==> config.mk <==
export PLATFORM = ihp-sg13g2
export DESIGN_NAME = mutex_arbiter
export DESIGN_NICKNAME = d
export VERILOG_FILES = /design/src/rtl/mutex_pkg.sv /design/src/rtl/mutex_arbiter_req_sync.sv /design/src/rtl/mutex_arbiter.sv
export SDC_FILE = /design/constraint.sdc
export NUM_CORES = 1
export LEC_CHECK = 0
export ABC_AREA = 1
export BUFFER_PORTS_ARGS = -buffer_cell sg13g2_buf_2
export CORE_AREA = 22 22 85 88
export DETAILED_ROUTE_END_ITERATION = 8
export DIE_AREA = 0 0 107 110
export GPL_TIMING_DRIVEN = 0
export PLACE_DENSITY_LB_ADDON = 0.1
export SETUP_SLACK_MARGIN = 0.3
export SYNTH_ARGS = -nofsm -noshare
export SYNTH_HDL_FRONTEND = slang
export SYNTH_SLANG_ARGS = --single-unit
==> constraint.sdc <==
create_clock -name clk -period 0.8 [get_ports clk]
set_input_delay 0.12 -clock clk [delete_from_list [all_inputs] [get_ports clk]]
set_output_delay 0.12 -clock clk [all_outputs]
set_load 0.01 [all_outputs]
==> src/rtl/mutex_pkg.sv <==
// Shared types and helpers for the N-channel mutex arbiter.
// Holds the FSM state enum, parameter defaults, the owner-index width
// helper and the round-robin pick function used by mutex_arbiter.
package mutex_pkg;

    typedef enum logic [1:0] {
        IDLE,
        GRANT,
        RELEASE
    } state_t;

    localparam int SYNC_STAGES_DEF = 2;
    localparam int MAX_HOLD_DEF    = 255;
    localparam int MAX_CH          = 32;

    // Owner index width; a single channel still needs one bit.
    function automatic int idx_w(input int n);
        return (n <= 2) ? 1 : $clog2(n);
    endfunction

    // First set bit of cand at or after ptr, wrapping modulo n.
    // Returns 0 when cand is empty; callers qualify with |cand.
    function automatic logic [4:0] rr_pick(
        input logic [31:0] cand,
        input logic [4:0]  ptr,
        input int          n
    );
        logic [4:0] sel;
        logic       found;
        logic [5:0] j;
        sel   = '0;
        found = 1'b0;
        for (int i = 0; i < MAX_CH; i++) begin
            if (i < n) begin
                j = {1'b0, ptr} + 6'(i);
                if (j >= 6'(n)) begin
                    j = j - 6'(n);
                end
                if (!found && cand[j[4:0]]) begin
                    sel   = j[4:0];
                    found = 1'b1;
                end
            end
        end
        return sel;
    endfunction

endpackage

==> src/rtl/mutex_arbiter_req_sync.sv <==
// Per-bit request synchroniser chain with asynchronous reset.
// Ports: clk, rst (async, active-high), d (raw req), q (synchronised).
// STAGES = 0 turns the block into a straight wire.
module req_sync
    import mutex_pkg::*;
#(
    parameter int WIDTH  = 1,
    parameter int STAGES = SYNC_STAGES_DEF
) (
    input  logic             clk,
    input  logic             rst,
    input  logic [WIDTH-1:0] d,
    output logic [WIDTH-1:0] q
);

    generate
        if (STAGES == 0) begin : g_bypass
            assign q = d;
        end else begin : g_chain
            logic [WIDTH-1:0] stg [STAGES];

            always_ff @(posedge clk or posedge rst) begin
                if (rst) begin
                    for (int i = 0; i < STAGES; i++) begin
                        stg[i] <= '0;
                    end
                end else begin
                    stg[0] <= d;
                    for (int i = 1; i < STAGES; i++) begin
                        stg[i] <= stg[i-1];
                    end
                end
            end

            assign q = stg[STAGES-1];
        end
    endgenerate

endmodule

==> src/rtl/mutex_arbiter.sv <==
// N-channel clocked mutex: synchronised level requests, four-phase
// req/gnt handshake, round-robin fairness, break-before-make hand-over.
// Ports: clk, rst (async, active-high), req[N_CH], gnt[N_CH] (one-hot
// or zero), busy, owner[IDX_W] (holds last value), timeout (pulse).
// Optional grant-hold limit enabled by defining MUTEX_ARB_TIMEOUT_EN;
// without it timeout is tied low and grants are held indefinitely.
module mutex_arbiter
    import mutex_pkg::*;
#(
    parameter int N_CH        = 2,
    parameter int SYNC_STAGES = SYNC_STAGES_DEF,
    parameter int MAX_HOLD    = MAX_HOLD_DEF,
    parameter int IDX_W       = idx_w(N_CH)
) (
    input  logic             clk,
    input  logic             rst,
    input  logic [N_CH-1:0]  req,
    output logic [N_CH-1:0]  gnt,
    output logic             busy,
    output logic [IDX_W-1:0] owner,
    output logic             timeout
);

    logic [N_CH-1:0]  req_s;
    logic [N_CH-1:0]  cand;
    logic [IDX_W-1:0] sel;
    logic [IDX_W-1:0] ptr;
    logic [IDX_W-1:0] ptr_nxt;
    logic             win;
    logic             own_req;
    logic             drop;
    logic             force_rel;
    logic             expire;
    state_t           state;

    req_sync #(
        .WIDTH  (N_CH),
        .STAGES (SYNC_STAGES)
    ) u_sync (
        .clk (clk),
        .rst (rst),
        .d   (req),
        .q   (req_s)
    );

`ifdef MUTEX_ARB_TIMEOUT_EN
    localparam int HOLD_W = $clog2(MAX_HOLD + 1);

    logic [HOLD_W-1:0] hold_cnt;
    logic [N_CH-1:0]   mask;
    logic              timeout_q;

    assign expire = (hold_cnt == HOLD_W'(MAX_HOLD - 1));

    // Counter idles at zero outside GRANT, so entry always starts at 0.
    // A timed-out channel stays masked until its req_s is seen low.
    always_ff @(posedge clk or posedge rst) begin
        if (rst) begin
            hold_cnt  <= '0;
            mask      <= '0;
            timeout_q <= 1'b0;
        end else begin
            timeout_q <= force_rel;
            mask      <= (mask & req_s)
                       | (force_rel ? (N_CH'(1) << owner) : '0);
            if (state == GRANT) begin
                hold_cnt <= hold_cnt + 1'b1;
            end else begin
                hold_cnt <= '0;
            end
        end
    end

    assign cand    = req_s & ~mask;
    assign timeout = timeout_q;
`else
    logic unused_hold;

    assign unused_hold = ^MAX_HOLD;
    assign expire      = 1'b0;
    assign cand        = req_s;
    assign timeout     = 1'b0;
`endif

    always_comb begin
        win       = |cand;
        sel       = IDX_W'(rr_pick(32'(cand), 5'(ptr), N_CH));
        own_req   = req_s[owner];
        drop      = (state == GRANT) && !own_req;
        force_rel = (state == GRANT) && own_req && expire;
        ptr_nxt   = (int'(owner) == N_CH - 1) ? '0 : owner + 1'b1;
    end

    always_ff @(posedge clk or posedge rst) begin
        if (rst) begin
            state <= IDLE;
            gnt   <= '0;
            busy  <= 1'b0;
            owner <= '0;
            ptr   <= '0;
        end else begin
            unique case (state)
                IDLE, RELEASE: begin
                    if (win) begin
                        gnt   <= N_CH'(1) << sel;
                        owner <= sel;
                        busy  <= 1'b1;
                        state <= GRANT;
                    end else begin
                        gnt   <= '0;
                        busy  <= 1'b0;
                        state <= IDLE;
                    end
                end
                GRANT: begin
                    // Release cycle gives the mandatory all-zero gap.
                    if (drop || force_rel) begin
                        gnt   <= '0;
                        busy  <= 1'b0;
                        ptr   <= ptr_nxt;
                        state <= RELEASE;
                    end
                end
                default: begin
                    gnt   <= '0;
                    busy  <= 1'b0;
                    state <= IDLE;
                end
            endcase
        end
    end

endmodule
==> results of run 1 <==
state kept, by name, summed over array words and instances, names as in the netlist:
signal / cells
owner: 1
state: 1
u_sync.g_chain.stg: 2
gnt: 2
ptr: 1
busy: 1
u_sync.q: 2
placed cells by master, fill, tap and decap left out:
| cell type | instances |
|---|---|
| buf_1 | 9 |
| nand2b_1 | 1 |
| dfrbpq_1 | 7 |
| nor2_2 | 1 |
| inv_1 | 4 |
| tielo | 1 |
| dfrbpq_2 | 3 |
| buf_2 | 11 |
| nand2_1 | 6 |
| a21o_1 | 1 |
| buf_8 | 1 |
| inv_4 | 2 |
| a21oi_2 | 1 |
| o21ai_1 | 1 |
| nand3_1 | 5 |
| nand2_2 | 3 |
logic make-up after synthesis:
family	after synthesis	synth area share
AO/OA/AOI/OAI	3	0.0438
buffers and inverters	7	0.0644
flip-flops	10	0.696
other	1	0.0103
AND/OR/NAND/NOR	16	0.186
worst max-delay path: cells and delay by family, from the launching register on:
kind                   cells  cell delay [ps]
and+or+nand+nor            3              180
DFF                        1              220
buffers and inverters      2              130
layer usage:
layer | share of wire | vias to the layer above | track usage
Metal1 | - | 161 | -
Metal2 | 0.41 | 123 | 0.0253
Metal3 | 0.59 | 0 | 0.0392
Metal4 | 0 | 0 | 0
Metal5 | 0 | - | 0
repair_timing:
item | CTS | global route
gates resized for setup | 4 | 1
endpoints found under the hold margin | 0 | 0
pin swaps | 5 | 3
setup endpoints to repair | 18 | 10
setup buffers | 6 | 3
cloned | 0 | 0
path summary, 6_finish.rpt:
kind                                                  from                              end  slack, ps  cells past startpoint
max                                       busy$_DFFE_PP0P_               gnt[1]$_DFFE_PP0P_        170                      5
min                                                 req[1]  u_sync.g_chain.stg[3]$_DFF_PP0_         40                      1
max reg2reg                               busy$_DFFE_PP0P_               gnt[1]$_DFFE_PP0P_        170                      5
min reg2reg                u_sync.g_chain.stg[2]$_DFF_PP0_            u_sync.q[0]$_DFF_PP0_        200                      0
max in group asynchronous                              rst  u_sync.g_chain.stg[3]$_DFF_PP0_        390                      3
min in group asynchronous                              rst             state[1]$_DFFE_PP0P_        200                      2
where the power goes:
group | switching (W) | internal [W]
registers | 0.0000695 | 0.000871
logic | 0.000200 | 0.000232
clock network | 0.000101 | 0.0000746
metrics by stage:
| stage | power (W) | cells |
|---|---|---|
| global placement | 0.00126 | 44 |
| global route | 0.00164 | 57 |
| floorplan | 0.00112 | 37 |
| CTS | 0.00149 | 54 |
| detailed placement | 0.00125 | 45 |
| finish | 0.00155 | 57 |
final cells by class:
cell class | count | share of cell area
multi-input cells | 19 | 0.195
tie cells | 1 | 0.00795
plain buffers | 1 | 0.00795
flip-flops and latches | 10 | 0.543
repair buffers | 17 | 0.169
inverters | 6 | 0.0477
clock buffers | 3 | 0.0298
==> results.toml, run 1 <==
[drt]
wire_per_inst_um = 21.4
routed_wirelength_mm = 1.22
wl_metal4_um = 0
wl_metal3_um = 716
detail-route-antenna-nets = 0
wirelength_metal2_um = 502
drtPass1Iterations = 2
vias = 284
drt_iter0_drc = 1
drc = 0
via_per_inst = 4.98

[timing]
relSlewSlack = 0.949
tightest_slew_ps = 128
rsz0062_at_grt = "yes"
slew_violations = 0
finClkSkew_ps = 0.820
fin_hold_ws_ps = 42.3
fin_crit_ps = 631
fmax_mhz = 1580
finalHoldViolations = 0
tns_ps = 0
setup_viol = 0
fanout_violations = 0
period_share = 0.789
fin_ws_ps = 169

[place]
post-dp-hpwl_um = 887
port-buffer-count = 7
pre_cts_slack_ps = 102
gp_congestion = 0.477
dpl_cell_area_sq_um = 791

[status]
outcome = "finished, final reports clean"

[synth]
ys_seq_area_frac = 0.696
synth_commonest_cells = "dfrbpq_1 (10), nand2_1 (9), inv_1 (5), nand3_1 (5)"
synth_cells = 37
syn_area_per_cell_sq_um = 19.0
yosys_warnings = 1
ys_ff_latch = 10
synth_top_cell_area_share = 0.696
yosys.area.top_type = "dfrbpq_1"
syn_nets = 41
yosysUniqueCellTypes = 12
post-synth-top-count-cell = "dfrbpq_1"
synth_area_sq_um = 704
yosys-top-cells-area = "dfrbpq_1 (70%), nand2_1 (9.3%), nand3_1 (6.4%)"
synth_ff_type = "dfrbpq_1"

[cts]
clkLatencyLatePin_ps = 160
clkSinkCount = 10
cts_hold_buf = 0
cts_buffer_depth = 2
cts_root_buffer = "buf_2"
cts_tree = "built"
cts_made_buffers = 3
clk_pin_slew_ps = 60
h-tree-depth = 1

[floorplanning]
die_h_um = 110
dieArea_sq_um = 11800
placementRows = 17
die_w_um = 107
tap_cells = 0
initial_utilization = 0.174
coreArea_sq_um = 4040
ios = 9

[global_routing]
grt_pass1_wl_mm = 1.89
antenna_found_initial = 0
grt_usage = 0.0166
grt_pass1_vias = 321
grt_max_degree = 9
grt-ovfl-total = 0

[cells_and_area]
drive_gt1_frac = 0.386
multiInputGateArea_sq_um = 178
layout.nets = 63
seq_area_sq_um = 495
area_delta_synth_final_pct = 29.6
fin_area_sq_um = 913
n_antenna_cell = 0
final_util = 0.226
fillers = 295

[worst_setup_path]
crit_path_cell_trace = "inv_4 > nor2_2 > buf_2 > nand3_1 > nand2_1"
critPathMaxFanout = 3
slowest_delay_ps = 220
cp-end-kind = "flop"
worstPathRequired_ps = 840
critical_path_arrival_ps = 680
start_kind = "flop"
path_class = "flop to flop"
cp_slowest_cell = "dfrbpq_2"

[run]
max_cap_viol_count = 0

[power_and_ir_drop]
p_per_area_nw_per_um2 = 1700
p_leak_nw = 199
irDropWorstVdd_mv = 6.07

[hold_path]
hp-class = "input pin to flop"
(Power assumes the default switching activity.)
==> inputs of run 2 (changes only) <==
--- a/config.mk
+++ b/config.mk
@@ -5,7 +5,7 @@
 export SDC_FILE = /design/constraint.sdc
 export NUM_CORES = 1
 export LEC_CHECK = 0
-export ABC_AREA = 1
+export ABC_AREA = 0
 export BUFFER_PORTS_ARGS = -buffer_cell sg13g2_buf_2
 export CORE_AREA = 22 22 85 88
 export DETAILED_ROUTE_END_ITERATION = 8
==> results.toml, run 2 <==
[synth]
synthSimpleGateAreaFrac = 0.102
ys_ff_latch = 10
yosys.area.top_type = "dfrbpq_1"
yosys_warnings = 1
synth_comb_area_leader = "compound AO/OA/AOI/OAI gates"
synth_area_sq_um = 695
synth_top_cell_area_share = 0.705
synth_commonest_cells = "dfrbpq_1 (10), nand2b_1 (5), a21o_1 (3), inv_1 (3)"
post-synth-top-count-cell = "dfrbpq_1"
synth_ff_type = "dfrbpq_1"
synth_compound_area_frac = 0.123
ys_seq_area_frac = 0.705
syn_nets = 36
synth_cells = 32
syn_area_per_cell_sq_um = 21.7
yosys-top-cells-area = "dfrbpq_1 (70%), nand2b_1 (6.5%), a21o_1 (5.5%)"
yosysUniqueCellTypes = 13
synth-xor-area-share = 0
synth.area.mux_share = 0.0261

[cts]
cts_root_buffer = "buf_2"
cts_hold_buf = 0
cts_buffer_depth = 2
clkSinkCount = 10
cts_tree = "built"
cts_made_buffers = 3
h-tree-depth = 1
clkLatencyLatePin_ps = 160
clk_pin_slew_ps = 60

[timing]
relSlewSlack = 0.954
rsz0062_at_grt = "yes"
setup_viol = 0
period_share = 0.855
finClkSkew_ps = 0.709
slew_violations = 0
fanout_violations = 0
tns_ps = 0
fmax_mhz = 1460
finalHoldViolations = 0
fin_hold_ws_ps = 41.8
tightest_slew_ps = 115
fin_crit_ps = 684

[worst_setup_path]
crit_path_cell_trace = "mux2_1 > and2_2 > a21o_1"
slowest_delay_ps = 200
critical_path_arrival_ps = 740
crit_buf_inv = 0
critPathTopFamily = "flip-flops"
cp_slowest_cell = "dfrbpq_2"
path_depth = 3
cp-end-kind = "flop"
critPathMaxFanout = 3
start_kind = "flop"
path_class = "flop to flop"
worstPathRequired_ps = 850
reg2reg_depth = 3

[place]
gp_congestion = 0.479
port-buffer-count = 7
dpl_cell_area_sq_um = 778
post-dp-hpwl_um = 932

[run]
max_cap_viol_count = 0

[status]
outcome = "finished, final reports clean"

[drt]
wire_per_inst_um = 25.2
drc = 0
vias = 258
routed_wirelength_mm = 1.24
via_per_inst = 5.27
drt_iter0_drc = 14
drtPass1Iterations = 3
detail-route-antenna-nets = 0

[global_routing]
metal4_usage = 0
grt_pass1_wl_mm = 1.84
grtUsagemetal3 = 0.0283
grt_pass1_vias = 296
grtUsagemetal2 = 0.0372
antenna_found_initial = 0
gr-max-usage-layer = "Metal2"
grt-ovfl-total = 0
grt_usage = 0.0162
grt_max_degree = 9

[cells_and_area]
mostFrequentLayoutCells = "buf_2 (11), dfrbpq_1 (6), nand2b_1 (5), buf_1 (5), dfrbpq_2 (4)"
drive_gt1_frac = 0.429
n_antenna_cell = 0
layout.nets = 55
fin_area_sq_um = 893
final_common_cell = "buf_2"
area_delta_synth_final_pct = 28.5

[floorplanning]
dieArea_sq_um = 11800
coreArea_sq_um = 4040
initial_utilization = 0.172
die_w_um = 107
tap_cells = 0
placementRows = 17
ios = 9
die_h_um = 110

[hold_path]
hp-class = "input pin to flop"
whs_path_depth = 1

[power_and_ir_drop]
report.power.total_w = 0.00159
irDropWorstVdd_mv = 5.97
p_leak_nw = 199
p_per_area_nw_per_um2 = 1780
run 2: cell count changes after synthesis, moves of 2 or more:
cell      previous run  this run
a21o_1               1         3
inv_1                5         3
nand2_1              9         0
nand2b_1             1         5
nand3_1              5         0
run 2: worst reg2reg max path: stages (launching register included):
cell and delay [ps]:
dfrbpq_2 200, mux2_1 170, and2_2 110, a21o_1 100
run 2: power breakdown:
group	switching, W	internal, W
Combinational	0.000185	0.000292
Clock	0.0000998	0.0000746
Sequential	0.0000619	0.000872
run 2: metrics by stage:
stage / utilization / instances / setup slack, ps
global route: 0.221 / 49 / 99.9
finish: 0.221 / 49 / 116
global placement: 0.191 / 39 / 116
detailed placement: 0.193 / 40 / 105
CTS: 0.220 / 49 / 123
floorplan: - / 32 / 141
run 2: path summary, 6_finish.rpt:
check,from,slack (ps),to
min in group asynchronous,rst,210,state[1]$_DFFE_PP0P_
max in group asynchronous,rst,390,gnt[0]$_DFFE_PP0P_
max,owner$_DFFE_PP0P_,120,gnt[1]$_DFFE_PP0P_
min,req[1],40,u_sync.g_chain.stg[3]$_DFF_PP0_
min reg2reg,u_sync.g_chain.stg[3]$_DFF_PP0_,200,u_sync.q[1]$_DFF_PP0_
max reg2reg,owner$_DFFE_PP0P_,120,gnt[1]$_DFFE_PP0P_
run 2: logic make-up after synthesis:
family | count (synthesis)
AO/OA/AOI/OAI | 8
flip-flops | 10
buffers and inverters | 4
multiplexers | 1
other | 1
AND/OR/NAND/NOR | 8
run 2: routing by layer:
metal   wire length [um]  up-vias
Metal1                 -      145
Metal2               661      111
Metal3               572        2
Metal4                 2        0
Metal5                 0        -
run 2: cell type report:
type	instances	area, sq um
repair buffers	14	149
tie cells	1	7.26
flip-flops and latches	10	497
fillers	295	3150
inverters	3	16.3
plain buffers	1	7.26
clock buffers	3	27.2
multi-input cells	17	189
run 2: repair_timing:
action / 4_1_cts / 5_1_grt
endpoints found under the setup margin: 18 / 10
gates resized for setup: 6 / 1
setup buffers: 6 / 0
pin swaps: 1 / 1
